File: src/rtl/pipe_hazard_ctrl_if.sv
// Hazard-control bundle between the pipeline datapath and pipe_hazard_ctrl.
// The datapath (master) reports stage status; the controller (slave) returns stall/flush/hold controls.
interface pipe_hazard_ctrl_if;
   logic [4:0]  rs1_D;
   logic [4:0]  rs2_D;
   logic        useRs1_D;
   logic        useRs2_D;
   logic        mulOp_D;
   logic [4:0]  rd_E;
   logic        memRead_E;
   logic        branchTaken_M;

   logic        stall_F;
   logic        stall_D;
   logic        flush_D;
   logic        flush_E;
   logic        aluHold_E;
   logic [3:0]  mulCount;
   logic [1:0]  state;
   logic [15:0] stallCnt;

   modport master (
      output rs1_D, rs2_D, useRs1_D, useRs2_D, mulOp_D, rd_E, memRead_E, branchTaken_M,
      input  stall_F, stall_D, flush_D, flush_E, aluHold_E, mulCount, state, stallCnt
   );

   modport slave (
      input  rs1_D, rs2_D, useRs1_D, useRs2_D, mulOp_D, rd_E, memRead_E, branchTaken_M,
      output stall_F, stall_D, flush_D, flush_E, aluHold_E, mulCount, state, stallCnt
   );
endinterface

File: src/rtl/pipe_hazard_ctrl.sv
// Pipeline hazard controller: load-use stalls, branch flushes and a multi-cycle ALU
// occupancy FSM, plus a saturating stall-cycle performance counter.
module pipe_hazard_ctrl #(
   parameter int MUL_LAT = 4
) (
   input  logic              clk,
   input  logic              reset,
   pipe_hazard_ctrl_if.slave hz
);

   typedef enum logic [1:0] {
      RUN      = 2'd0,
      MUL_WAIT = 2'd1
   } state_t;

   localparam logic [3:0]  MUL_INIT = 4'(MUL_LAT - 1);
   localparam logic [15:0] CNT_MAX  = 16'hFFFF;

   state_t      state_q, state_d;
   logic [3:0]  mul_count_q, mul_count_d;
   logic [15:0] stall_cnt_q, stall_cnt_d;

   logic load_use;
   logic stall_f, stall_d, flush_d, flush_e, alu_hold_e;

   // Register 31 is the zero register, so a load targeting it never creates a dependency.
   always_comb begin
      load_use = hz.memRead_E && (hz.rd_E != 5'd31) &&
                 ((hz.useRs1_D && (hz.rs1_D == hz.rd_E)) ||
                  (hz.useRs2_D && (hz.rs2_D == hz.rd_E)));
   end

   always_comb begin
      state_d     = state_q;
      mul_count_d = mul_count_q;
      stall_f     = 1'b0;
      stall_d     = 1'b0;
      flush_d     = 1'b0;
      flush_e     = 1'b0;
      alu_hold_e  = 1'b0;

      case (state_q)
         RUN: begin
            mul_count_d = 4'd0;
            if (hz.branchTaken_M) begin
               flush_d = 1'b1;
               flush_e = 1'b1;
            end else if (load_use) begin
               stall_f = 1'b1;
               stall_d = 1'b1;
               flush_e = 1'b1;
            end else if (hz.mulOp_D) begin
               state_d     = MUL_WAIT;
               mul_count_d = MUL_INIT;
            end
         end

         // The branch is older than the op in execute, so it wins and squashes it.
         MUL_WAIT: begin
            if (hz.branchTaken_M) begin
               flush_d     = 1'b1;
               flush_e     = 1'b1;
               state_d     = RUN;
               mul_count_d = 4'd0;
            end else begin
               stall_f    = 1'b1;
               stall_d    = 1'b1;
               alu_hold_e = 1'b1;
               if (mul_count_q <= 4'd1) begin
                  state_d     = RUN;
                  mul_count_d = 4'd0;
               end else begin
                  mul_count_d = mul_count_q - 4'd1;
               end
            end
         end

         default: begin
            state_d     = RUN;
            mul_count_d = 4'd0;
         end
      endcase
   end

   always_comb begin
      stall_cnt_d = stall_cnt_q;
      if (stall_d && (stall_cnt_q != CNT_MAX)) begin
         stall_cnt_d = stall_cnt_q + 16'd1;
      end
   end

   always_ff @(posedge clk or negedge reset) begin
      if (!reset) begin
         state_q     <= RUN;
         mul_count_q <= 4'd0;
         stall_cnt_q <= 16'd0;
      end else begin
         state_q     <= state_d;
         mul_count_q <= mul_count_d;
         stall_cnt_q <= stall_cnt_d;
      end
   end

   assign hz.stall_F   = stall_f;
   assign hz.stall_D   = stall_d;
   assign hz.flush_D   = flush_d;
   assign hz.flush_E   = flush_e;
   assign hz.aluHold_E = alu_hold_e;
   assign hz.mulCount  = mul_count_q;
   assign hz.state     = state_q;
   assign hz.stallCnt  = stall_cnt_q;

endmodule

File: src/flat_wrapper.sv
// flat-port wrapper written by rule: the top's interface ports become plain ports
module pipe_hazard_ctrl_flat 
#(
   parameter int MUL_LAT = 4
)
  (clk, reset, hz_rs1_D, hz_rs2_D, hz_useRs1_D, hz_useRs2_D, hz_mulOp_D, hz_rd_E, hz_memRead_E, hz_branchTaken_M, hz_stall_F, hz_stall_D, hz_flush_D, hz_flush_E, hz_aluHold_E, hz_mulCount, hz_state, hz_stallCnt);
  pipe_hazard_ctrl_if hz_i ();
  input  logic clk;
  input  logic reset;
  input wire logic [$bits(hz_i.rs1_D)-1:0] hz_rs1_D;
  input wire logic [$bits(hz_i.rs2_D)-1:0] hz_rs2_D;
  input wire logic [$bits(hz_i.useRs1_D)-1:0] hz_useRs1_D;
  input wire logic [$bits(hz_i.useRs2_D)-1:0] hz_useRs2_D;
  input wire logic [$bits(hz_i.mulOp_D)-1:0] hz_mulOp_D;
  input wire logic [$bits(hz_i.rd_E)-1:0] hz_rd_E;
  input wire logic [$bits(hz_i.memRead_E)-1:0] hz_memRead_E;
  input wire logic [$bits(hz_i.branchTaken_M)-1:0] hz_branchTaken_M;
  output wire logic [$bits(hz_i.stall_F)-1:0] hz_stall_F;
  output wire logic [$bits(hz_i.stall_D)-1:0] hz_stall_D;
  output wire logic [$bits(hz_i.flush_D)-1:0] hz_flush_D;
  output wire logic [$bits(hz_i.flush_E)-1:0] hz_flush_E;
  output wire logic [$bits(hz_i.aluHold_E)-1:0] hz_aluHold_E;
  output wire logic [$bits(hz_i.mulCount)-1:0] hz_mulCount;
  output wire logic [$bits(hz_i.state)-1:0] hz_state;
  output wire logic [$bits(hz_i.stallCnt)-1:0] hz_stallCnt;
  assign hz_i.rs1_D = hz_rs1_D;
  assign hz_i.rs2_D = hz_rs2_D;
  assign hz_i.useRs1_D = hz_useRs1_D;
  assign hz_i.useRs2_D = hz_useRs2_D;
  assign hz_i.mulOp_D = hz_mulOp_D;
  assign hz_i.rd_E = hz_rd_E;
  assign hz_i.memRead_E = hz_memRead_E;
  assign hz_i.branchTaken_M = hz_branchTaken_M;
  assign hz_stall_F = hz_i.stall_F;
  assign hz_stall_D = hz_i.stall_D;
  assign hz_flush_D = hz_i.flush_D;
  assign hz_flush_E = hz_i.flush_E;
  assign hz_aluHold_E = hz_i.aluHold_E;
  assign hz_mulCount = hz_i.mulCount;
  assign hz_state = hz_i.state;
  assign hz_stallCnt = hz_i.stallCnt;
  pipe_hazard_ctrl #(.MUL_LAT(MUL_LAT)) u_core (.clk(clk), .reset(reset), .hz(hz_i));
endmodule
File: config.mk
export PLATFORM = asap7
export DESIGN_NAME = pipe_hazard_ctrl_flat
export DESIGN_NICKNAME = d
export VERILOG_FILES = /design/src/rtl/pipe_hazard_ctrl_if.sv /design/src/rtl/pipe_hazard_ctrl.sv /design/src/flat_wrapper.sv
export SDC_FILE = /design/constraint.sdc
export NUM_CORES = 1
export LEC_CHECK = 0
export BUFFER_PORTS_ARGS = -buffer_cell BUFx4_ASAP7_75t_R
export CAP_MARGIN = 0
export CORE_ASPECT_RATIO = 1.75
export CORE_MARGIN = 1.2
export CORE_UTILIZATION = 55
export CORNER = BC
export CTS_CLUSTER_DIAMETER = 40
export DETAILED_ROUTE_END_ITERATION = 10
export PLACE_DENSITY_LB_ADDON = 0.3
export SYNTH_ARGS = -nofsm -noshare
export SYNTH_HDL_FRONTEND = slang
export SYNTH_SLANG_ARGS = --single-unit
File: constraint.sdc
# times in ps, capacitances in fF
create_clock -name clk -period 590 [get_ports clk]
set_clock_uncertainty 15 [all_clocks]
set_input_delay 118 -clock clk [delete_from_list [all_inputs] [get_ports clk]]
set_output_delay 118 -clock clk [all_outputs]
set_load 2 [all_outputs]
After elaboration in Yosys (flattened, before gate mapping)
Cells that the tools add are included.
Storage, ports and cells
  bits in registers: 22
  logic and storage cells: 45
Operators by class
  muxes and demuxes: 21
  $lt $le $gt $ge: 1
  reductions and logical operators: 9
  eq/ne operators: 9
  add/sub/neg operators: 2
Operators with widths (number)
  $add 16x1->16 const B: 1
  $mux 4: 4
  $ne 16x16->1 const B: 1
  $mux 2: 6
  $eq 5x5->1: 2
  $pmux 4 s2: 1
  $mux 1: 7
  $ne 2x2->1 const B: 3
  $logic_and 1x1->1: 5
  $ne 5x5->1 const B: 1
  $le 4x1->1 const B: 1
  $pmux 1 s2: 2
  $pmux 2 s2: 1
  $reduce_and 4->1: 1
  $sub 4x1->4 const B: 1
  $ne 3x2->1 const B: 1
  $eq 2x1->1 const B: 1
  $logic_not 2->1: 1
  $reduce_or 2->1: 1
  $logic_or 1x1->1: 1

Depth between registers and ports, before layout
Gate-level depths: netlist of the first run.
  depth after elaboration: 8
  depth in mapped cells: 7
  gate-level depth less buffers: 6

Worst setup path after synthesis of the first run
Ideal clock, no wire load.
  path kind: input port to output port
  start: input port hz_rd_E[4]
  end: output port hz_stall_F
  arrival time: 244.2 ps
  stages: 7
  buffers on the path: 1
  setup slack: 212.8 ps
  cells stage by stage: XNOR2x2 -> AND4x1 -> AO32x1 -> AOI21x1 -> OR2x2 -> INVx1 -> BUFx2
Between the ends
  cells in the longest elaborated chain, start to end: 7
Ends and longest elaborated chain
  start: declaration: RTL line flat_wrapper.sv:15  | input wire logic [$bits(hz_i.rd_E)-1:0] hz_rd_E;
  $eq 5x5->1, on equally long branches: RTL line pipe_hazard_ctrl.sv:29, pipe_hazard_ctrl.sv:30
  $logic_and 1x1->1, on equally long branches: RTL line pipe_hazard_ctrl.sv:29, pipe_hazard_ctrl.sv:30
  $logic_or 1x1->1: RTL line pipe_hazard_ctrl.sv:29  | ((hz.useRs1_D && (hz.rs1_D == hz.rd_E)) ||
  $logic_and 1x1->1 (*): RTL line pipe_hazard_ctrl.sv:28  | load_use = hz.memRead_E && (hz.rd_E != 5'd31) &&
  $mux 1 (*) (2 in a row)
  $pmux 1 s2 (*)
  end: declaration: RTL line flat_wrapper.sv:18  | output wire logic [$bits(hz_i.stall_F)-1:0] hz_stall_F;
Every way passes the cells marked *; elsewhere a longest branch is shown, timed or not.

Worst setup path after layout of the first run
  start: input port hz_rd_E[3]
  end: output port hz_stall_D
Between the ends
  cells in the longest elaborated chain, start to end: 7
Ends and longest elaborated chain
  $eq 5x5->1, on equally long branches: RTL line pipe_hazard_ctrl.sv:29, pipe_hazard_ctrl.sv:30
  $logic_and 1x1->1, on equally long branches: RTL line pipe_hazard_ctrl.sv:29, pipe_hazard_ctrl.sv:30
  $logic_or 1x1->1: RTL line pipe_hazard_ctrl.sv:29
  $logic_and 1x1->1 (*): RTL line pipe_hazard_ctrl.sv:28
  $mux 1 (*): RTL line pipe_hazard_ctrl.sv:48  | end else if (load_use) begin
  $mux 1 (*): RTL line pipe_hazard_ctrl.sv:45  | if (hz.branchTaken_M) begin
  $pmux 1 s2 (*): RTL line pipe_hazard_ctrl.sv:42  | case (state_q)
  end: declaration: RTL line flat_wrapper.sv:19  | output wire logic [$bits(hz_i.stall_D)-1:0] hz_stall_D;
Marked as above.

==> results.txt, run 1 <==
The flow ran to the end, and the final reports show no timing, DRC or antenna violations. The setup path with the least slack is of type primary input to output port. The worst setup path is captured at an output port.

The synthesized design spends more area on one cell type than any other, namely DFFASRHQNx1_ASAP7_75t_R. For this run, asynchronously set or reset flops after synthesis account for 1.00. The count of final max-slew check failures came out at 0. The floorplan step defined a core boundary enclosing 33.1 sq um. The post-placement worst setup slack came out at 190 ps. CTS placed an instance of BUFx2_ASAP7_75t_R at the clock tree root.

For this run, the post-layout net count is 223. The number of filler cells placed in the layout is 177. The total of endpoints with negative setup slack in the final report is 0. The worst slew margin relative to its limit came out at 0.833. The number of hold buffers added after cts came out at 0. STA classifies the critical path startpoint as a primary input.

The post-CTS repair timing setup buffer count came out at 0. The first-iteration detailed-routing DRC count came out at 24. Counting stages on the worst path, the most repeated cell is BUFx4_ASAP7_75t_R.

The initial core utilization came out at 0.568. The netlist area before placement is 18.8 sq um. The clock-pin slew on the worst setup and hold paths is 26 ps. The clock insertion delay at the later pin of the skew report is 34 ps. The via count of the first global-routing pass is 1408. The register bit count reported by yosys came out at 21. The worst path needs 401 ps of the cycle, external delays included. The register area share after synthesis is 0.424.

Once the clock tree was built, the resizer swapped 0 gates to a different size. The tightest min-delay check is of the flop to flop type. Setup repair after global routing left no endpoint under its margin. The most frequent cell after synthesis is INVx1_ASAP7_75t_R. The overflow left after global routing is 0. The count of buffers inserted at the top-level ports is 47. The die is 10.1 um tall. The highest attainable clock frequency is 2490 MHz. On the critical path, the stage with the largest delay is an instance of AO32x1_ASAP7_75t_R.

The unique cell type count in the Yosys netlist is 31. Of all nets on the critical path, the largest fanout is 3. Counting instances in the post-synthesis netlist gives the leading cell types as 29 x INVx1_ASAP7_75t_R, 21 x DFFASRHQNx1_ASAP7_75t_R, 17 x XNOR2x2_ASAP7_75t_R. From synthesis to final layout, the design area changed by 38.5%. The number of buffers and inverters on the critical path is 3. For this run, the leading register cell type out of synthesis is DFFASRHQNx1_ASAP7_75t_R. For this design the ratio of total power to cell area is 6390 mW/mm^2. The mean instance size in the synthesized netlist came out at 0.141 sq um. The leakage power is 15.7 nW.

Synthesis handed over a netlist of 133 instances. The number of routed nets with antenna violations is 0. The first detailed-routing pass ran for 3 iterations. The count of pins on the block boundary is 49.

In the final timing run, aggregate negative setup slack is 0 ps. The worst endpoint data arrival time is 268 ps. The estimated wirelength of the detail-placed design is 334 um. The routed wire length per instance is 1.52 um. In the global route stage, overall resource usage came out at 0.0716.

The number of hold violations in the final report is 0. Of the post-synthesis cell area, the dominant cell type holds 0.424. The maximum vdd drop is 1.76 mV. The number of max-capacitance violations reported is 0. The number of antenna diodes in the final layout is 0. Entering global routing, the biggest net connects 22 pins.

The ratio of routed vias to standard cells is 5.39. The count of vias placed by the detailed router is 1379. In the post-route analysis, the smallest setup slack over all paths is 189 ps.

The final worst-path cycle share came out at 0.680. For the pin with the worst max-slew slack, the measured transition is 53.4 ps. The H-tree depth is 1. Counting every sink on the clock net gives 21.

Traced cell by cell, the critical path runs through BUFx4 -> XNOR2x2 -> AND4x1 -> AO32x1 -> AOI21x1 -> OR2x2 -> INVx1 -> BUFx4. The area enclosed by the die boundary came out at 69.1 sq um. The total wire length came out at 389 um.

The largest single stage delay on the critical path is 24 ps. The required time at the endpoint of the critical path came out at 457 ps. TritonCTS built the clock tree. The die boundary width came out at 6.82 um. The number of buffers inserted during clock tree synthesis came out at 3. The number of placement rows came out at 28.

In this run the deepest clock path goes through 2 buffers. The sum of internal, switching and leakage power came out at 0.166 mW. For this run, the number of Yosys warnings is 1. The share of post-route cells with drive strength above 1 came out at 0.440. Routability-driven placement finished with a final weighted congestion of 0.490. The worst hold margin is 27.9 ps. The family with the most delay on the worst path is buffers and inverters. Yosys attributes the largest share of cell area to DFFASRHQNx1_ASAP7_75t_R 42%, XNOR2x2_ASAP7_75t_R 15%, INVx1_ASAP7_75t_R 6.8%. In the routed design, unresolved DRC markers number 0. The first-pass GRT wire length came out at 624 um.
[cell type report]
type                    count  area (sq um)  share of cell area
clock buffers               4         0.292              0.0112
inverters                  29          1.27              0.0488
multi-input cells          77          9.10               0.350
flip-flops and latches     21          7.96               0.306
well taps                  56          1.63              0.0628
tie cells                  22         0.962              0.0370
repair buffers             47          4.80               0.184
[logic make-up (layout without fill, tap and decap cells)]
group / after synthesis / in the layout / share of synthesized area
compound gates: 19 / 19 / 0.117
buf+inv: 33 / 80 / 0.0870
other cells: 2 / 22 / 0.00466
simple gates: 38 / 38 / 0.194
flops: 21 / 21 / 0.424
xor+xnor: 20 / 20 / 0.173
[per-layer routing]
layer	wire (um)	vias to the layer above	global-route usage	part of all wire
M1	-	528	-	-
M2	112	756	0.122	0.29
M3	218	75	0.172	0.56
M4	49	20	0.0322	0.13
M5	9	0	0.0172	0.023
M6	0	0	0	0
M7	0	-	0	0
[metrics by stage]
| step | instances | area, sq um | util |
|---|---|---|---|
| finish | 256 | 26.0 | 0.787 |
| CTS | 256 | 26.0 | 0.787 |
| global placement | 252 | 25.7 | 0.778 |
| detailed placement | 252 | 25.7 | 0.778 |
| floorplan | 153 | 19.7 | - |
| global route | 256 | 26.0 | 0.787 |
[sequential cells by signal, summed over array words and instances, names as in the netlist]
signal / cells
u_core.hz.stallCnt: 16
u_core.hz.state: 1
u_core.hz.mulCount: 4
[power by group]
part           switching (mW)  internal [mW]  total, mW
registers              0.0115         0.0582     0.0697
logic                  0.0318         0.0398     0.0717
clock network          0.0157        0.00909     0.0248
[path summary, 6_finish.rpt]
| check | startpoint | endpoint | slack [ps] | depth (start not counted) |
|---|---|---|---|---|
| min reg2reg | u_core.hz.stallCnt[15] | u_core.hz.stallCnt[15] | 28 | 1 |
| max in group asynchronous | reset | u_core.hz.stallCnt[12] | 477 | 1 |
| min | u_core.hz.stallCnt[15] | u_core.hz.stallCnt[15] | 28 | 1 |
| min in group asynchronous | reset | u_core.hz.mulCount[1] | 70 | 1 |
| max | hz_rd_E[3] | hz_stall_D | 189 | 8 |
| max reg2reg | u_core.hz.stallCnt[0] | u_core.hz.stallCnt[11] | 312 | 6 |
[cell usage in the layout, fill, tap and decap left out]
cell	netlist	layout
NAND2x1_ASAP7_75t_R	1	1
AO21x1_ASAP7_75t_R	2	2
AND3x2_ASAP7_75t_R	2	2
DFFASRHQNx1_ASAP7_75t_R	21	21
OR3x2_ASAP7_75t_R	1	1
OAI21x1_ASAP7_75t_R	3	3
TIELOx1_ASAP7_75t_R	1	1
AO32x1_ASAP7_75t_R	1	1
OA211x2_ASAP7_75t_R	1	1
OR4x2_ASAP7_75t_R	2	2
OR5x2_ASAP7_75t_R	1	1
AND3x1_ASAP7_75t_R	6	6
AND2x2_ASAP7_75t_R	3	3
OA31x2_ASAP7_75t_R	1	1
AND5x1_ASAP7_75t_R	1	1
BUFx2_ASAP7_75t_R	3	4
XNOR2x1_ASAP7_75t_R	3	3
AOI21x1_ASAP7_75t_R	7	7
AND4x1_ASAP7_75t_R	2	2
XNOR2x2_ASAP7_75t_R	17	17
OA21x2_ASAP7_75t_R	4	4
TIEHIx1_ASAP7_75t_R	1	21
OR2x2_ASAP7_75t_R	3	3
BUFx4_ASAP7_75t_R	0	47
INVx1_ASAP7_75t_R	29	29
NOR2x1_ASAP7_75t_R	8	8
OR3x1_ASAP7_75t_R	3	3
AND4x2_ASAP7_75t_R	1	1
OR4x1_ASAP7_75t_R	2	2
OR2x4_ASAP7_75t_R	1	1
OR5x1_ASAP7_75t_R	1	1
No activity file was read; power rests on OpenSTA's default activity.
==> inputs of run 2 (changes only) <==
- CORE_UTILIZATION: 55 -> 51
- clock period: 590 -> 410 ps (I/O delays scaled with it)
==> run 2 against run 1 <==
  * Power grew 44%
  * Register-to-register slack worse by 180 ps
  * Worst setup slack lost 110 ps
  * Critical path type unchanged
  * Sequential power rose by 43%
  * Non-clock buffer count is the same
  * Hold slack worse by 0.76 ps
  * Die area grew 5.5%
==> results.txt, run 2 (synthesized netlist as in run 1, its figures left out) <==
The leakage power came out at 15.7 nW. Clock latency on the worst-skew pair, taken at its later pin, is 34 ps. 49 I/O pins were placed. The final routed DRC violation total came out at 0.

The M4 capacity usage during global routing is 0.0181. The first global-routing pass estimated 638 um of wire. The global-route usage over all layers is 0.0678. Setup violations remaining at the end of the flow were counted as 0. The worst setup path is captured at an output port. The pin count of the biggest net entering global routing came out at 22. The area added between synthesis and finish came out at 38.8%. The chip height came out at 10.4 um. The worst endpoint data arrival time came out at 233 ps. The transition time at the pin with the least slew margin came out at 54.3 ps.

The number of routed nets with antenna violations came out at 0. The ratio of routed vias to standard cells came out at 5.24. IR analysis of the VDD net gives a maximum drop of 2.57 mV. The flow ran to the end, and the final reports show no timing, DRC or antenna violations. The global routing usage on M3 came out at 0.156. TritonCTS built the clock tree. The number of hold buffers added after cts is 0.

The global-route M2 utilization came out at 0.128. Subtracting the final worst setup slack from the clock period gives 330 ps. After global routing, the most crowded layer is M3. The count of final max-slew check failures came out at 0. The number of buffers inserted during clock tree synthesis is 3.

The count of vias placed by the detailed router is 1351. The number of max-capacitance violations reported came out at 0. The count of buffers inserted at the top-level ports came out at 47. The estimated wirelength of the detail-placed design is 337 um. The routability congestion estimate from global placement is 0.534. Of the cells placed in the final design, the portion with a size suffix greater than 1 is 0.440.

In the layout the commonest cells are 47 x BUFx4_ASAP7_75t_R, 29 x INVx1_ASAP7_75t_R, 21 x DFFASRHQNx1_ASAP7_75t_R, 21 x TIEHIx1_ASAP7_75t_R, 17 x XNOR2x2_ASAP7_75t_R. The number of gates resized after CTS was 0. The routed wire length per instance is 1.52 um. In this run the critical register-to-register path is launched from u_core.hz.stallCnt[0]. Power comes to 0.239 mW. The tightest min-delay check is of the flop to flop type. Setup repair after global routing left no endpoint under its margin. The number of hold violations in the final report came out at 0. The die boundary width came out at 6.99 um. Clock tree synthesis selected as its root buffer the cell BUFx2_ASAP7_75t_R. The clock-pin slew on the worst setup and hold paths is 25 ps. The diode insertion count for antenna repair is 0.

In this run the post-CTS setup repair buffer count came out at 0. The total wire length is 393 um. The number of sinks driven by the clock tree is 21. The number of flip-flops in the largest register is 16. The power density of the placed cells came out at 9180 mW/mm^2. The first routing iteration left 41 violations. In this run the worst setup path begins at hz_rd_E[4].

Setup total negative slack on the finished layout was measured at 0 ps. The critical path launch point type is a primary input. The highest attainable clock frequency is 3030 MHz. The net count reported at finish came out at 223.

The via count of the first global-routing pass came out at 1389. The critical path in this run is classified as primary input to output port. In this run the most critical hold path is launched from u_core.hz.stallCnt[3].

For this configuration, the core starts out at a cell density of 0.529. The number of placement rows is 29. The largest fanout on the critical path came out at 3. The most common cell after layout, fill and taps aside is BUFx4_ASAP7_75t_R.

CTS built an H-tree with a depth of 1. The placeable core region is 35.5 sq um. The number of iterations in the first detailed-routing pass came out at 4. The floorplan step defined a die boundary enclosing 72.9 sq um.

The worst slew margin relative to its limit is 0.830. The overflow left after global routing is 0. The final worst-path cycle share came out at 0.805.

The maximum clock path buffer count came out at 2. The required time at the endpoint of the critical path is 313 ps.
[run 2: cell counts in the layout (fill, tap and decap cells not counted)]
No cell type changed its count.
[run 2: path summary, 6_finish.rpt]
path                                           to  slack (ps)  depth (start not counted)
max                                    hz_stall_D          80                          8
min                         u_core.hz.stallCnt[3]          27                          1
max reg2reg                u_core.hz.stallCnt[11]         133                          6
min reg2reg                 u_core.hz.stallCnt[3]          27                          1
max in group asynchronous  u_core.hz.stallCnt[15]         333                          1
min in group asynchronous   u_core.hz.mulCount[1]          35                          1
[run 2: final cells by class]
| type | instances | area, sq um |
|---|---|---|
| Inverter | 29 | 1.27 |
| Fill cell | 206 | 9.45 |
| Multi-Input combinational cell | 77 | 9.10 |
| Timing Repair Buffer | 47 | 4.80 |
| Tie cell | 22 | 0.962 |
| Tap cell | 58 | 1.69 |
| Clock buffer | 4 | 0.292 |
| Sequential cell | 21 | 7.96 |
[run 2: routing by layer]
metal  up-vias  routed length, um
M1         527                  -
M2         717                130
M3          83                218
M4          24                 31
M5           0                 12
M6           0                  0
M7           -                  0
[run 2: through the flow]
stage	std cells	util	setup slack (ps)	instance area, sq um	hold WS, ps
floorplan	153	-	105	19.7	24.6
global placement	254	0.726	83.6	25.8	26.5
detailed placement	254	0.726	81.3	25.8	26.6
CTS	258	0.734	80.7	26.1	26.9
global route	258	0.734	74.6	26.1	29.0
finish	258	0.734	80.1	26.1	27.2
[run 2: worst max-delay path, stage by stage]
cell	delay (ps)
BUFx4_ASAP7_75t_R	18
XNOR2x2_ASAP7_75t_R	21
AND4x1_ASAP7_75t_R	22
AO32x1_ASAP7_75t_R	25
AOI21x1_ASAP7_75t_R	13
OR2x2_ASAP7_75t_R	23
INVx1_ASAP7_75t_R	9
BUFx4_ASAP7_75t_R	19
[run 2: report_power, final]
group | switching [mW] | internal [mW]
registers | 0.0163 | 0.0837
clock network | 0.0228 | 0.0131
logic | 0.0460 | 0.0573
total | 0.0851 | 0.154
